File: src/rtl/id_ex_stage_if.sv
// ID/EX boundary bundle: decode slot, EX/MEM forwarding sources, and registered EX outputs.
// The stage itself connects through the slave modport; the decode/pipeline side uses master.
interface id_ex_stage_if #(
    parameter int DATA_W    = 16,
    parameter int ALUCTRL_W = 3,
    parameter int BRANCH_W  = 3,
    parameter int REG_W     = 3
);
    logic                 STALL;
    logic                 FLUSH;
    logic                 ID_VALID;
    logic [ALUCTRL_W-1:0] ID_ALUCTRL;
    logic [BRANCH_W-1:0]  ID_BRANCH;
    logic [REG_W-1:0]     ID_RS1;
    logic [REG_W-1:0]     ID_RS2;
    logic [REG_W-1:0]     ID_RD;
    logic [DATA_W-1:0]    ID_RDATA1;
    logic [DATA_W-1:0]    ID_RDATA2;
    logic [DATA_W-1:0]    ID_IMM;
    logic                 ID_USEIMM;
    logic                 ID_REGWRITE;
    logic                 ID_MEMREAD;
    logic                 ID_MEMWRITE;
    logic [DATA_W-1:0]    ALUOUT;
    logic                 MEM_REGWRITE;
    logic [REG_W-1:0]     MEM_RD;
    logic [DATA_W-1:0]    MEM_DATA;

    logic                 EX_VALID;
    logic [ALUCTRL_W-1:0] EX_ALUCTRL;
    logic [BRANCH_W-1:0]  EX_BRANCH;
    logic [DATA_W-1:0]    EX_DATA1;
    logic [DATA_W-1:0]    EX_DATA2;
    logic [DATA_W-1:0]    EX_RS2VAL;
    logic [REG_W-1:0]     EX_RD;
    logic                 EX_REGWRITE;
    logic                 EX_MEMREAD;
    logic                 EX_MEMWRITE;
    logic                 HOLD;

    modport slave (
        input  STALL, FLUSH, ID_VALID, ID_ALUCTRL, ID_BRANCH, ID_RS1, ID_RS2, ID_RD,
               ID_RDATA1, ID_RDATA2, ID_IMM, ID_USEIMM, ID_REGWRITE, ID_MEMREAD,
               ID_MEMWRITE, ALUOUT, MEM_REGWRITE, MEM_RD, MEM_DATA,
        output EX_VALID, EX_ALUCTRL, EX_BRANCH, EX_DATA1, EX_DATA2, EX_RS2VAL, EX_RD,
               EX_REGWRITE, EX_MEMREAD, EX_MEMWRITE, HOLD
    );

    modport master (
        output STALL, FLUSH, ID_VALID, ID_ALUCTRL, ID_BRANCH, ID_RS1, ID_RS2, ID_RD,
               ID_RDATA1, ID_RDATA2, ID_IMM, ID_USEIMM, ID_REGWRITE, ID_MEMREAD,
               ID_MEMWRITE, ALUOUT, MEM_REGWRITE, MEM_RD, MEM_DATA,
        input  EX_VALID, EX_ALUCTRL, EX_BRANCH, EX_DATA1, EX_DATA2, EX_RS2VAL, EX_RD,
               EX_REGWRITE, EX_MEMREAD, EX_MEMWRITE, HOLD
    );
endinterface

File: src/rtl/id_ex_stage.sv
// ID/EX pipeline register: operand forwarding from EX/MEM, load-use bubble with decode hold,
// and squash on taken branch. All EX outputs are registered; only HOLD is combinational.
module id_ex_stage #(
    parameter int DATA_W    = 16,
    parameter int ALUCTRL_W = 3,
    parameter int BRANCH_W  = 3,
    parameter int REG_W     = 3
) (
    input  logic            CLK,
    input  logic            RST,
    id_ex_stage_if.slave    bus
);
    typedef struct packed {
        logic                 valid;
        logic [ALUCTRL_W-1:0] aluctrl;
        logic [BRANCH_W-1:0]  branch;
        logic [DATA_W-1:0]    data1;
        logic [DATA_W-1:0]    data2;
        logic [DATA_W-1:0]    rs2val;
        logic [REG_W-1:0]     rd;
        logic                 regwrite;
        logic                 memread;
        logic                 memwrite;
    } ex_t;

    ex_t ex_q, ex_d, capt;

    logic              ex_fwd_ok;
    logic              rs2_used;
    logic              lu;
    logic [DATA_W-1:0] fwd1, fwd2;

    // A load in EX has no result yet, so only non-load writers forward from ALUOUT.
    assign ex_fwd_ok = ex_q.valid & ex_q.regwrite & ~ex_q.memread;

    function automatic logic [DATA_W-1:0] fwd(input logic [REG_W-1:0]  s,
                                              input logic [DATA_W-1:0] rdata);
        if (s == '0)
            return '0;
        else if (ex_fwd_ok && ex_q.rd == s)
            return bus.ALUOUT;
        else if (bus.MEM_REGWRITE && bus.MEM_RD == s)
            return bus.MEM_DATA;
        else
            return rdata;
    endfunction

    assign fwd1 = fwd(bus.ID_RS1, bus.ID_RDATA1);
    assign fwd2 = fwd(bus.ID_RS2, bus.ID_RDATA2);

    // Stores read rs2 as store data even though DATA2 carries the offset.
    assign rs2_used = ~bus.ID_USEIMM | bus.ID_MEMWRITE;

    assign lu = ex_q.valid & ex_q.memread & (ex_q.rd != '0) & bus.ID_VALID &
                ((bus.ID_RS1 == ex_q.rd) | (rs2_used & (bus.ID_RS2 == ex_q.rd)));

    assign bus.HOLD = bus.STALL | (lu & ~bus.FLUSH);

    always_comb begin
        capt          = '0;
        capt.valid    = 1'b1;
        capt.aluctrl  = bus.ID_ALUCTRL;
        capt.branch   = bus.ID_BRANCH;
        capt.data1    = fwd1;
        capt.data2    = bus.ID_USEIMM ? bus.ID_IMM : fwd2;
        capt.rs2val   = fwd2;
        capt.rd       = bus.ID_RD;
        capt.regwrite = bus.ID_REGWRITE;
        capt.memread  = bus.ID_MEMREAD;
        capt.memwrite = bus.ID_MEMWRITE;
    end

    always_comb begin
        ex_d = ex_q;
        if (bus.FLUSH)
            ex_d = '0;
        else if (bus.STALL)
            ex_d = ex_q;
        else if (lu || !bus.ID_VALID)
            ex_d = '0;
        else
            ex_d = capt;
    end

    always_ff @(posedge CLK) begin
        if (RST)
            ex_q <= '0;
        else
            ex_q <= ex_d;
    end

    assign bus.EX_VALID    = ex_q.valid;
    assign bus.EX_ALUCTRL  = ex_q.aluctrl;
    assign bus.EX_BRANCH   = ex_q.branch;
    assign bus.EX_DATA1    = ex_q.data1;
    assign bus.EX_DATA2    = ex_q.data2;
    assign bus.EX_RS2VAL   = ex_q.rs2val;
    assign bus.EX_RD       = ex_q.rd;
    assign bus.EX_REGWRITE = ex_q.regwrite;
    assign bus.EX_MEMREAD  = ex_q.memread;
    assign bus.EX_MEMWRITE = ex_q.memwrite;
endmodule

File: src/flat_wrapper.sv
// flat-port wrapper written by rule: the top's interface ports become plain ports
module id_ex_stage_flat 
#(
    parameter int DATA_W    = 16,
    parameter int ALUCTRL_W = 3,
    parameter int BRANCH_W  = 3,
    parameter int REG_W     = 3
)
  (CLK, RST, bus_STALL, bus_FLUSH, bus_ID_VALID, bus_ID_ALUCTRL, bus_ID_BRANCH, bus_ID_RS1, bus_ID_RS2, bus_ID_RD, bus_ID_RDATA1, bus_ID_RDATA2, bus_ID_IMM, bus_ID_USEIMM, bus_ID_REGWRITE, bus_ID_MEMREAD, bus_ID_MEMWRITE, bus_ALUOUT, bus_MEM_REGWRITE, bus_MEM_RD, bus_MEM_DATA, bus_EX_VALID, bus_EX_ALUCTRL, bus_EX_BRANCH, bus_EX_DATA1, bus_EX_DATA2, bus_EX_RS2VAL, bus_EX_RD, bus_EX_REGWRITE, bus_EX_MEMREAD, bus_EX_MEMWRITE, bus_HOLD);
  id_ex_stage_if #(.DATA_W(DATA_W), .ALUCTRL_W(ALUCTRL_W), .BRANCH_W(BRANCH_W), .REG_W(REG_W)) bus_i ();
  input  logic CLK;
  input  logic RST;
  input wire logic [$bits(bus_i.STALL)-1:0] bus_STALL;
  input wire logic [$bits(bus_i.FLUSH)-1:0] bus_FLUSH;
  input wire logic [$bits(bus_i.ID_VALID)-1:0] bus_ID_VALID;
  input wire logic [$bits(bus_i.ID_ALUCTRL)-1:0] bus_ID_ALUCTRL;
  input wire logic [$bits(bus_i.ID_BRANCH)-1:0] bus_ID_BRANCH;
  input wire logic [$bits(bus_i.ID_RS1)-1:0] bus_ID_RS1;
  input wire logic [$bits(bus_i.ID_RS2)-1:0] bus_ID_RS2;
  input wire logic [$bits(bus_i.ID_RD)-1:0] bus_ID_RD;
  input wire logic [$bits(bus_i.ID_RDATA1)-1:0] bus_ID_RDATA1;
  input wire logic [$bits(bus_i.ID_RDATA2)-1:0] bus_ID_RDATA2;
  input wire logic [$bits(bus_i.ID_IMM)-1:0] bus_ID_IMM;
  input wire logic [$bits(bus_i.ID_USEIMM)-1:0] bus_ID_USEIMM;
  input wire logic [$bits(bus_i.ID_REGWRITE)-1:0] bus_ID_REGWRITE;
  input wire logic [$bits(bus_i.ID_MEMREAD)-1:0] bus_ID_MEMREAD;
  input wire logic [$bits(bus_i.ID_MEMWRITE)-1:0] bus_ID_MEMWRITE;
  input wire logic [$bits(bus_i.ALUOUT)-1:0] bus_ALUOUT;
  input wire logic [$bits(bus_i.MEM_REGWRITE)-1:0] bus_MEM_REGWRITE;
  input wire logic [$bits(bus_i.MEM_RD)-1:0] bus_MEM_RD;
  input wire logic [$bits(bus_i.MEM_DATA)-1:0] bus_MEM_DATA;
  output wire logic [$bits(bus_i.EX_VALID)-1:0] bus_EX_VALID;
  output wire logic [$bits(bus_i.EX_ALUCTRL)-1:0] bus_EX_ALUCTRL;
  output wire logic [$bits(bus_i.EX_BRANCH)-1:0] bus_EX_BRANCH;
  output wire logic [$bits(bus_i.EX_DATA1)-1:0] bus_EX_DATA1;
  output wire logic [$bits(bus_i.EX_DATA2)-1:0] bus_EX_DATA2;
  output wire logic [$bits(bus_i.EX_RS2VAL)-1:0] bus_EX_RS2VAL;
  output wire logic [$bits(bus_i.EX_RD)-1:0] bus_EX_RD;
  output wire logic [$bits(bus_i.EX_REGWRITE)-1:0] bus_EX_REGWRITE;
  output wire logic [$bits(bus_i.EX_MEMREAD)-1:0] bus_EX_MEMREAD;
  output wire logic [$bits(bus_i.EX_MEMWRITE)-1:0] bus_EX_MEMWRITE;
  output wire logic [$bits(bus_i.HOLD)-1:0] bus_HOLD;
  assign bus_i.STALL = bus_STALL;
  assign bus_i.FLUSH = bus_FLUSH;
  assign bus_i.ID_VALID = bus_ID_VALID;
  assign bus_i.ID_ALUCTRL = bus_ID_ALUCTRL;
  assign bus_i.ID_BRANCH = bus_ID_BRANCH;
  assign bus_i.ID_RS1 = bus_ID_RS1;
  assign bus_i.ID_RS2 = bus_ID_RS2;
  assign bus_i.ID_RD = bus_ID_RD;
  assign bus_i.ID_RDATA1 = bus_ID_RDATA1;
  assign bus_i.ID_RDATA2 = bus_ID_RDATA2;
  assign bus_i.ID_IMM = bus_ID_IMM;
  assign bus_i.ID_USEIMM = bus_ID_USEIMM;
  assign bus_i.ID_REGWRITE = bus_ID_REGWRITE;
  assign bus_i.ID_MEMREAD = bus_ID_MEMREAD;
  assign bus_i.ID_MEMWRITE = bus_ID_MEMWRITE;
  assign bus_i.ALUOUT = bus_ALUOUT;
  assign bus_i.MEM_REGWRITE = bus_MEM_REGWRITE;
  assign bus_i.MEM_RD = bus_MEM_RD;
  assign bus_i.MEM_DATA = bus_MEM_DATA;
  assign bus_EX_VALID = bus_i.EX_VALID;
  assign bus_EX_ALUCTRL = bus_i.EX_ALUCTRL;
  assign bus_EX_BRANCH = bus_i.EX_BRANCH;
  assign bus_EX_DATA1 = bus_i.EX_DATA1;
  assign bus_EX_DATA2 = bus_i.EX_DATA2;
  assign bus_EX_RS2VAL = bus_i.EX_RS2VAL;
  assign bus_EX_RD = bus_i.EX_RD;
  assign bus_EX_REGWRITE = bus_i.EX_REGWRITE;
  assign bus_EX_MEMREAD = bus_i.EX_MEMREAD;
  assign bus_EX_MEMWRITE = bus_i.EX_MEMWRITE;
  assign bus_HOLD = bus_i.HOLD;
  id_ex_stage #(.DATA_W(DATA_W), .ALUCTRL_W(ALUCTRL_W), .BRANCH_W(BRANCH_W), .REG_W(REG_W)) u_core (.CLK(CLK), .RST(RST), .bus(bus_i));
endmodule
File: config.mk
export PLATFORM = ihp-sg13g2
export DESIGN_NAME = id_ex_stage_flat
export DESIGN_NICKNAME = d
export VERILOG_FILES = /design/src/rtl/id_ex_stage_if.sv /design/src/rtl/id_ex_stage.sv /design/src/flat_wrapper.sv
export SDC_FILE = /design/constraint.sdc
export NUM_CORES = 1
export LEC_CHECK = 0
export BUFFER_PORTS_ARGS = -buffer_cell sg13g2_buf_4
export CAP_MARGIN = 20
export CELL_PAD_IN_SITES_DETAIL_PLACEMENT = 1
export CELL_PAD_IN_SITES_GLOBAL_PLACEMENT = 1
export CORE_MARGIN = 30
export CORE_UTILIZATION = 41
export DETAILED_ROUTE_END_ITERATION = 16
export PLACE_DENSITY = 0.94
export SYNTH_ARGS = -nofsm -noshare
export SYNTH_HDL_FRONTEND = slang
export SYNTH_SLANG_ARGS = --single-unit
File: constraint.sdc
create_clock -name CLK -period 2.7 [get_ports CLK]
set_input_delay 0.135 -clock CLK [delete_from_list [all_inputs] [get_ports CLK]]
set_output_delay 0.135 -clock CLK [all_outputs]
set_load 0.03 [all_outputs]
==> metrics, run 1 <==
Yosys cell types 31; Clock Latency Late Sink 0.33 ns; Inst Count DP approximately 600; register area share after synthesis 0.4586; slew margin rel. 0.8402; Net count, final about 750; routed wl Metal4 292 µm; Starting Density 0.4155; Mapped Cells between 300 and 400; post_cts resized 0; Max Slew Vio Count 0; failing checks max-fanout violations; total number of vias approximately 3.7k; post-synthesis simple-gate area fraction 0.1387; Die W between 150 and 200 µm; final cell count without fillers between 600 and 700; Max-Cap Viols 0; antenna viol nets, final 0; register area roughly 3000 µm²; Die Ht ~190 µm; post-synthesis xor/xnor area fraction 0.02673; mux cell area share after synthesis 0.1336; Synth warnings 1; routed wl Metal3 a little under 10 mm; most common cell in the synthesized netlist dfrbpq_1; RSZ-0062 raised after global routing no; Worst Path Required about 2.9 ns; clk sinks 61; largest net degree at the start of global routing 17; status complete, but fails checks; period utilization 0.6915; DRT Wirelength between 20 and 25 mm; endpoints failing hold 0; Final setup violation count 0; crit start category register; CTS root buf buf_4; DRC 0; Syn Area/Cell between 15 and 20 µm²; largest family of logic cells by synthesized area compound AO/OA/AOI/OAI gates; global route total overflow 0; num ports 170; Initial DRC Count roughly 240; maximum VDD drop about 9100 µV; RePlAce Congestion slightly above 0.6; Leakage Power around 0.38 µW; minimum clock period 1.867 ns; Synth top cells by count dfrbpq_1, o21ai_1, mux2_1, a21oi_1, nand2_1; number of vias per cell between 5 and 6; Well Taps 0; worst min path class input pin to register; Post-CTS Setup Repair Bufs 0; pins over their fanout limit 1; first-pass GRT wire length 32.44 mm; Synth Register Bits 61; per-cell routed wire length between 30 and 40 µm; Synth top area share 0.4586; CTS clk-pin slew, worst paths 0.03 ns; IO Port Bufs approximately 170; share of post-route cells with drive strength above 1 0.2930; vias in the first global route ~3.9k; num rows 33; area leader, netlist dfrbpq_1; Area Growth Syn to Fin 51.98%; CTS H-tree depth 4; Mapped Area 6517 µm²; Compound-Gate Fraction of Synth Area 0.1681; die area between 30000 and 40000 µm²; Num CTS Buffers 17; area of the multi-input gates roughly 3000 µm²; CP endpoint kind register; Core Region ~16000 µm²; CTS tree built; Area contributors post-synth dfrbpq_1, mux2_1, o21ai_1, a21oi_1, nand2_1; critical path class register to register; final clock skew 0.003122 ns; arrival time at the worst endpoint around 2.1 ns; Post-DP HPWL 19.13 mm; pwr/cell area between 200 and 250 nW/µm²; f_max roughly 540 MHz; CTS Buffer Depth 2; DRT Metal2 WL 12.65 mm; main flop type after synthesis dfrbpq_1; global-route usage over all layers 0.08747; setup TNS 0 ns; ant diodes 0; Least-Margin Pin Slew between 0.4 and 0.5 ns; Max FO, Critical Path 8; drt pass-1 iters 4; initial antenna violation count 0; filler cell count approximately 1k
[final timing paths]
| path | start | to | cells past startpoint | slack, ns |
|---|---|---|---|---|
| worst min-delay path | bus_ID_VALID | u_core.bus.EX_MEMWRITE$_SDFFE_PP0N_ | 3 | 0.02 |
| worst min register to register | u_core.bus.EX_RS2VAL[0]$_SDFFE_PP0N_ | u_core.bus.EX_RS2VAL[0]$_SDFFE_PP0N_ | 2 | 0.29 |
| worst max register to register | u_core.bus.EX_RD[0]$_SDFFE_PP0N_ | u_core.bus.EX_DATA2[7]$_SDFFE_PP0N_ | 8 | 0.83 |
| worst max-delay path | u_core.bus.EX_RD[0]$_SDFFE_PP0N_ | u_core.bus.EX_DATA2[7]$_SDFFE_PP0N_ | 8 | 0.83 |
[cells by family (layout without fill, tap and decap cells)]
kind of cell	Yosys count	count (layout)
compound gates	111	111
simple gates	94	94
flops	61	61
buf+inv	51	258
mux	48	48
xor+xnor	12	12
other cells	1	61
[per-stage QoR]
stage,cell area [µm²],utilization,total power (µW),hold slack [ns],setup slack (ns)
floorplan,6953,-,1382,0.2408,1.380
global placement,9317,0.5939,1521,0.2752,1.037
detailed placement,9317,0.5939,1529,0.2804,0.8786
CTS,9905,0.6314,2259,0.001204,0.8726
global route,9905,0.6314,2319,0.005145,0.7203
finish,9905,0.6314,2251,0.02081,0.8331
[where the power goes]
part | total, µW | internal [µW] | switching (µW)
logic | 278 | 152 | 126
registers | 1250 | 1250 | 8.27
clock network | 718 | 449 | 269
total | 2250 | 1850 | 404
[layout by cell type (no fill, tap or decap)]
master	Yosys	layout
nand4_1	4	4
nor2b_1	2	2
or2_1	1	1
nor4_1	1	1
nand2_1	28	28
a22oi_1	17	17
nor2_1	3	3
inv_1	18	21
tiehi	1	61
xor2_1	6	6
buf_4	6	170
and4_1	1	1
or3_1	1	1
buf_1	14	40
nor2_2	1	1
nor3_2	1	1
buf_8	5	16
a21o_1	16	16
xnor2_1	6	6
nand3_1	13	13
nor3_1	2	2
or4_1	1	1
mux2_1	48	48
o21ai_1	50	50
and3_1	16	16
dlygate4sd3_1	0	11
dfrbpq_1	61	61
nand3b_1	1	1
a21oi_1	28	28
nor4_2	1	1
and2_1	17	17
[registers in the layout, summed over array words and instances, names as in the netlist]
name / cells
u_core.bus.EX_ALUCTRL: 3
u_core.bus.EX_BRANCH: 3
u_core.bus.EX_DATA1: 16
u_core.bus.EX_DATA2: 16
u_core.bus.EX_MEMREAD: 1
u_core.bus.EX_MEMWRITE: 1
u_core.bus.EX_RD: 3
u_core.bus.EX_REGWRITE: 1
u_core.bus.EX_RS2VAL: 16
u_core.bus.EX_VALID: 1
[final cells by class]
type,count,area share
multi-input cells,265,0.3074
flip-flops and latches,61,0.3017
repair buffers,220,0.2951
tie cells,61,0.04470
clock buffers,17,0.03957
inverters,18,0.009892
clock inverters,3,0.001649
[repair_timing]
item                                    CTS  global route
endpoints found under the hold margin    11             0
hold buffers                             11             0
endpoints found under the setup margin    0             0
[worst max-delay path, stage by stage, from the launching register on]
cell and delay [ns]:
dfrbpq_1 0.25, xor2_1 0.21, nor4_1 0.10, o21ai_1 0.12, buf_1 0.21, nand4_1 0.26, buf_1 0.21, buf_1 0.19
o21ai_1 0.16
[metal layers]
layer   track usage  share of wire  up-vias
Metal1            -              -     1854
Metal2       0.2260           0.56     1755
Metal3       0.1339           0.43       59
Metal4            0          0.013        0
Metal5            0              0        -
(Power assumes the default switching activity.)
==> run 2: changes to the inputs <==
--- a/config.mk
+++ b/config.mk
@@ -10,9 +10,9 @@
 export CELL_PAD_IN_SITES_DETAIL_PLACEMENT = 1
 export CELL_PAD_IN_SITES_GLOBAL_PLACEMENT = 1
 export CORE_MARGIN = 30
-export CORE_UTILIZATION = 41
+export CORE_UTILIZATION = 38
 export DETAILED_ROUTE_END_ITERATION = 16
-export PLACE_DENSITY = 0.94
+export PLACE_DENSITY = 0.89
 export SYNTH_ARGS = -nofsm -noshare
 export SYNTH_HDL_FRONTEND = slang
 export SYNTH_SLANG_ARGS = --single-unit
==> constraint.sdc (replaced) <==
create_clock -name CLK -period 1.83 [get_ports CLK]
set_input_delay 0.0915 -clock CLK [delete_from_list [all_inputs] [get_ports CLK]]
set_output_delay 0.0915 -clock CLK [all_outputs]
set_load 0.03 [all_outputs]
==> run 2 against run 1 <==
Effect of this change:
- the run still ends with max-fanout violations unresolved
- global-route usage fell by 0.48 points
- die area rose by 5.3%
- critical path depth fell by 2
- hold slack got worse by 0.0089 ns
- register-to-register slack got worse by 0.56 ns
- sequential share of layout area fell by 0.14 points
- via count fell by 1.6%
- count of clock-buffer cells in the layout did not move
- non-clock buffer count rose by 5
- design area rose by 0.48%
- power rose by 48%
- sequential power rose by 48%
- highest routed layer unchanged
==> metrics, run 2 (same netlist as run 1, synthesis figures left out) <==
status complete, but fails checks; failing checks max-fanout violations; ant diodes 0; hold slack 0.01192 ns; Max Slew Vio Count 0; Max-Cap Viols 0; share of post-route cells with drive strength above 1 0.2923; RR Endpoint u_core.bus.EX_DATA2[8]$_SDFFE_PP0N_; Worst Reg-to-Reg Cells 8; Net count, final roughly 760; period utilization 0.8691; global route total overflow 0; num ports 170; CTS clk-pin slew, worst paths ~0.030 ns; min-delay src bus_ID_VALID; Initial DRC Count approximately 170; minimum clock period between 1.5 and 2 ns; Final setup violation count 0; Least-Margin Pin Slew slightly above 0.4 ns; total number of vias roughly 3.6k; pwr/cell area approximately 330 nW/µm²; fin area around 10000 µm²; Post-CTS Setup Repair Bufs 0; FF-to-FF Start u_core.bus.EX_RD[1]$_SDFFE_PP0N_; most frequent cells in the layout buf_4, dfrbpq_1, tiehi; endpoints failing hold 0; hold endpoint u_core.bus.EX_MEMWRITE$_SDFFE_PP0N_; critical path class register to output pin; setup TNS 0 ns; Crit path max-delay family buffers and inverters; largest net degree at the start of global routing 17; slowest stage delay, CP roughly 0.26 ns; arrival time at the worst endpoint roughly 1.5 ns; filler cell count about 1.1k; Leakage Power ~0.44 µW; pins over their fanout limit 1; CP endpoint kind output pin; global-route usage over all layers 0.08265; Hold Path Cell Cnt 3; Post-DP HPWL between 15 and 20 mm; number of vias per cell about 5.6; worst min path class input pin to register; placed cell areas about 9300 µm²; clk sinks between 60 and 70; antenna viol nets, final 0; CP cell instances xor2_1 > nor4_1 > o21ai_1 > buf_1 > o21ai_1 > buf_4; Critical Path Most Common Cell o21ai_1; initial antenna violation count 0; Starting Density 0.3884; CTS root buf buf_4; die area between 30000 and 40000 µm²; DRC 0; CP Buf/Inv Count 2; Area Growth Syn to Fin 52.70%; num rows 34; vias in the first global route 4022; drt pass-1 iters 4; first-pass GRT wire length around 32 mm; Die Ht about 190 µm; RePlAce Congestion about 0.62; Die W 191.0 µm; Core Region around 17000 µm²; Worst Path Required 1.74 ns; Well Taps 0; Num CTS Buffers 17; IO Port Bufs approximately 170; RSZ-0062 raised after global routing no; crit path max-delay cell type dfrbpq_1; DRT Wirelength 22.56 mm; CTS H-tree depth 4; final clock skew approximately 0.0048 ns; maximum VDD drop 5766 µV; crit start category register; CTS tree built; Clock Latency Late Sink about 0.33 ns; Reg2Reg Setup Slack 0.27 ns; CTS Buffer Depth 2; Max FO, Critical Path 7; per-cell routed wire length ~35 µm; f_max between 600 and 700 MHz; most common cell after layout, fill and taps aside buf_4; slew margin rel. 0.8372
==> run 2: how the worst max path moves through the flow <==
| stage | slack [ns] | endpoint | startpoint | cells after the start |
|---|---|---|---|---|
| finish | 0.24 | bus_HOLD | u_core.bus.EX_RD[1]$_SDFFE_PP0N_ | 6 |
| CTS | 0.29 | bus_HOLD | u_core.bus.EX_RD[1]$_SDFFE_PP0N_ | 6 |
| global placement | 0.44 | u_core.bus.EX_DATA2[13]$_SDFFE_PP0N_ | RST | 7 |
| floorplan | 0.55 | bus_HOLD | u_core.bus.EX_RD[1]$_SDFFE_PP0N_ | 6 |
| detailed placement | 0.33 | u_core.bus.EX_DATA2[8]$_SDFFE_PP0N_ | u_core.bus.EX_RD[1]$_SDFFE_PP0N_ | 8 |
| global route | 0.15 | bus_HOLD | u_core.bus.EX_RD[1]$_SDFFE_PP0N_ | 6 |
==> run 2: worst reg2reg max path, delay by kind of cell, from the launching register on <==
family          cells  stage delay (ns)
buf+inv             3             0.56
compound gates      3             0.32
flops               1             0.26
xor+xnor            1             0.20
simple gates        1             0.09
==> run 2: final cells by class <==
cell class                      instances  area (µm²)  area share
Inverter                               18       97.98    0.009845
Sequential cell                        61        2988      0.3003
Timing Repair Buffer                  225        2970      0.2985
Clock inverter                          3       16.33    0.001641
Multi-Input combinational cell        265        3045      0.3059
Clock buffer                           17       391.9     0.03938
Tie cell                               61       442.7     0.04448
==> run 2: metal layers <==
metal   vias to the layer above  GRT usage  wire length, µm
Metal5                        -          0                0
Metal2                     1700     0.2078            12340
Metal1                     1869          -                -
Metal4                        0          0              284
Metal3                       41     0.1308             9939
==> run 2: what timing repair did <==
item / CTS / global route
hold buffers: 12 / 0
endpoints found under the hold margin: 12 / 0
resized for setup: 0 / 0
==> run 2: report_power, final <==
part / switching, µW / internal [µW]
clock: 398 / 662
sequential: 11.8 / 1840
combinational: 184 / 226
==> run 2: per-stage QoR <==
stage                     setup WS [ns]    util  power (µW)  std cells
after detailed placement         0.3322  0.5571        2256        618
after global placement           0.4397  0.5571        2245        618
after global routing             0.1542  0.5931        3424        650
after floorplan                  0.5535       -        2039        438
after CTS                        0.2868  0.5931        3335        650
final                            0.2396  0.5931        3320        650
==> run 3: changes to the inputs <==
--- a/config.mk
+++ b/config.mk
@@ -10,9 +10,9 @@
 export CELL_PAD_IN_SITES_DETAIL_PLACEMENT = 1
 export CELL_PAD_IN_SITES_GLOBAL_PLACEMENT = 1
 export CORE_MARGIN = 30
-export CORE_UTILIZATION = 38
+export CORE_UTILIZATION = 41
 export DETAILED_ROUTE_END_ITERATION = 16
-export PLACE_DENSITY = 0.89
+export PLACE_DENSITY = 0.94
 export SYNTH_ARGS = -nofsm -noshare
 export SYNTH_HDL_FRONTEND = slang
 export SYNTH_SLANG_ARGS = --single-unit
==> constraint.sdc (replaced) <==
create_clock -name CLK -period 2 [get_ports CLK]
set_input_delay 0.1 -clock CLK [delete_from_list [all_inputs] [get_ports CLK]]
set_output_delay 0.1 -clock CLK [all_outputs]
set_load 0.03 [all_outputs]
==> run 3 against run 2 <==
Effect of this change:
- the flow still finishes with violations (max-fanout violations)
- count of clock-buffer cells in the layout unchanged
- cell count decreased by 0.46%
- register-to-register slack got worse by 0.03 ns
- clock skew decreased by 0.0011 ns
- non-clock buffer count decreased by 3
- sequential power decreased by 9%
- hold slack improved by 0.039 ns
- first-iteration DRC count increased by 18%
- critical path depth increased by 1
==> metrics, run 3 (same netlist as run 1, synthesis figures left out) <==
Area Growth Syn to Fin 52.56%; Max FO, Critical Path 7; DRC 0; Net count, final roughly 750; slew margin rel. 0.7875; global-route usage over all layers 0.08978; Starting Density 0.4155; Leakage Power ~0.38 µW; share of post-route cells with drive strength above 1 0.2968; CTS tree built; net load switching power 546.4 µW; CTS root buf buf_4; RSZ-0062 raised after global routing no; Final setup violation count 0; pins over their fanout limit 1; Well Taps 0; crit start category register; Least-Margin Pin Slew approximately 0.53 ns; global route total overflow 0; vias in the first global route around 3.9k; logic gate share of total power 0.126; CTS clk-pin slew, worst paths roughly 0.03 ns; final clock skew around 0.0037 ns; endpoints failing hold 0; setup TNS 0 ns; critical path class register to register; per-cell routed wire length between 30 and 40 µm; Post-CTS Setup Repair Bufs 0; Worst Path Required 2.21 ns; period utilization 0.8796; num ports between 150 and 200; minimum clock period 1.759 ns; Switching Share 0.1796; fin util 0.6338; Num CTS Buffers 17; Max-Cap Viols 0; f_max approximately 570 MHz; Die W roughly 190 µm; IO Port Bufs roughly 170; largest net degree at the start of global routing 17; CP endpoint kind register; clk sinks slightly above 60; Max Slew Vio Count 0; antenna viol nets, final 0; most common cell after layout, fill and taps aside buf_4; die area roughly 35000 µm²; first-pass GRT wire length 33.09 mm; CTS Buffer Depth 2; Clock Latency Late Sink 0.33 ns; status complete, but fails checks; sequential share of power 0.557; CTS H-tree depth 4; total number of vias between 3k and 4k; Core Region 15690 µm²; worst min path class input pin to register; portion of total power attributed to the clock network 0.318; num rows 33; Die Ht roughly 190 µm; maximum VDD drop 14390 µV; initial antenna violation count 0; DRT Wirelength around 23 mm; arrival time at the worst endpoint 1.97 ns; drt pass-1 iters 4; failing checks max-fanout violations; pwr/cell area a little over 300 nW/µm²; Post-DP HPWL 19.13 mm; RePlAce Congestion roughly 0.6; Int Power approximately 2500 µW; Initial DRC Count roughly 200; number of vias per cell between 5 and 6; most frequent cells in the layout buf_4, dfrbpq_1, tiehi; ant diodes 0
run 3: metrics by stage:
step | total power, µW | setup WS [ns] | instances | cell area [µm²] | hold slack (ns)
floorplan | 1866 | 0.7150 | 438 | 6953 | 0.2058
global placement | 2053 | 0.5008 | 614 | 9322 | 0.2744
detailed placement | 2066 | 0.3505 | 614 | 9322 | 0.2836
CTS | 3053 | 0.3091 | 647 | 9943 | 0.03844
global route | 3136 | 0.1545 | 647 | 9943 | 0.03457
finish | 3042 | 0.2409 | 647 | 9943 | 0.05118
run 3: path summary, 6_finish.rpt:
kind                                              start                                     to  slack (ns)  depth (start not counted)
setup / recovery       u_core.bus.EX_RD[1]$_SDFFE_PP0N_    u_core.bus.EX_MEMWRITE$_SDFFE_PP0N_        0.24                          7
setup reg to reg       u_core.bus.EX_RD[1]$_SDFFE_PP0N_    u_core.bus.EX_MEMWRITE$_SDFFE_PP0N_        0.24                          7
hold reg to reg   u_core.bus.EX_RS2VAL[12]$_SDFFE_PP0N_  u_core.bus.EX_RS2VAL[12]$_SDFFE_PP0N_        0.29                          2
hold / removal                            bus_ID_IMM[5]    u_core.bus.EX_DATA2[5]$_SDFFE_PP0N_        0.05                          4
run 3: cell type report:
type / instances / area (µm²)
Fill cell: 1005 / 5744
Timing Repair Buffer: 222 / 2961
Sequential cell: 61 / 2988
Clock buffer: 17 / 391.9
Tie cell: 61 / 442.7
Multi-Input combinational cell: 265 / 3045
Clock inverter: 3 / 16.33
Inverter: 18 / 97.98
run 3: critical path, stage by stage, from the launching register on:
cell and delay (ns):
dfrbpq_1 0.24, xor2_1 0.18, nor4_1 0.08, o21ai_1 0.25, buf_1 0.24, nand4_1 0.16
a21oi_1 0.10, dlygate4sd3_1 0.39
run 3: what timing repair did:
action	CTS	global route
gates resized for setup	0	0
hold buffers	13	0
hold endpoints to repair	12	0
run 3: power groups by stage:
stage / clock, µW / sequential [µW] / combinational (µW)
2_1_floorplan: 0 / 1730 / 137
3_3_place_gp: 0 / 1710 / 345
3_5_place_dp: 0 / 1710 / 357
4_1_cts: 985 / 1690 / 375
5_1_grt: 1030 / 1690 / 408
6_report: 966 / 1690 / 382
run 3: layer usage:
metal / wire, µm / track usage
Metal5: 20 / 0
Metal4: 595 / 0.001941
Metal3: 9715 / 0.1329
Metal2: 12910 / 0.2357
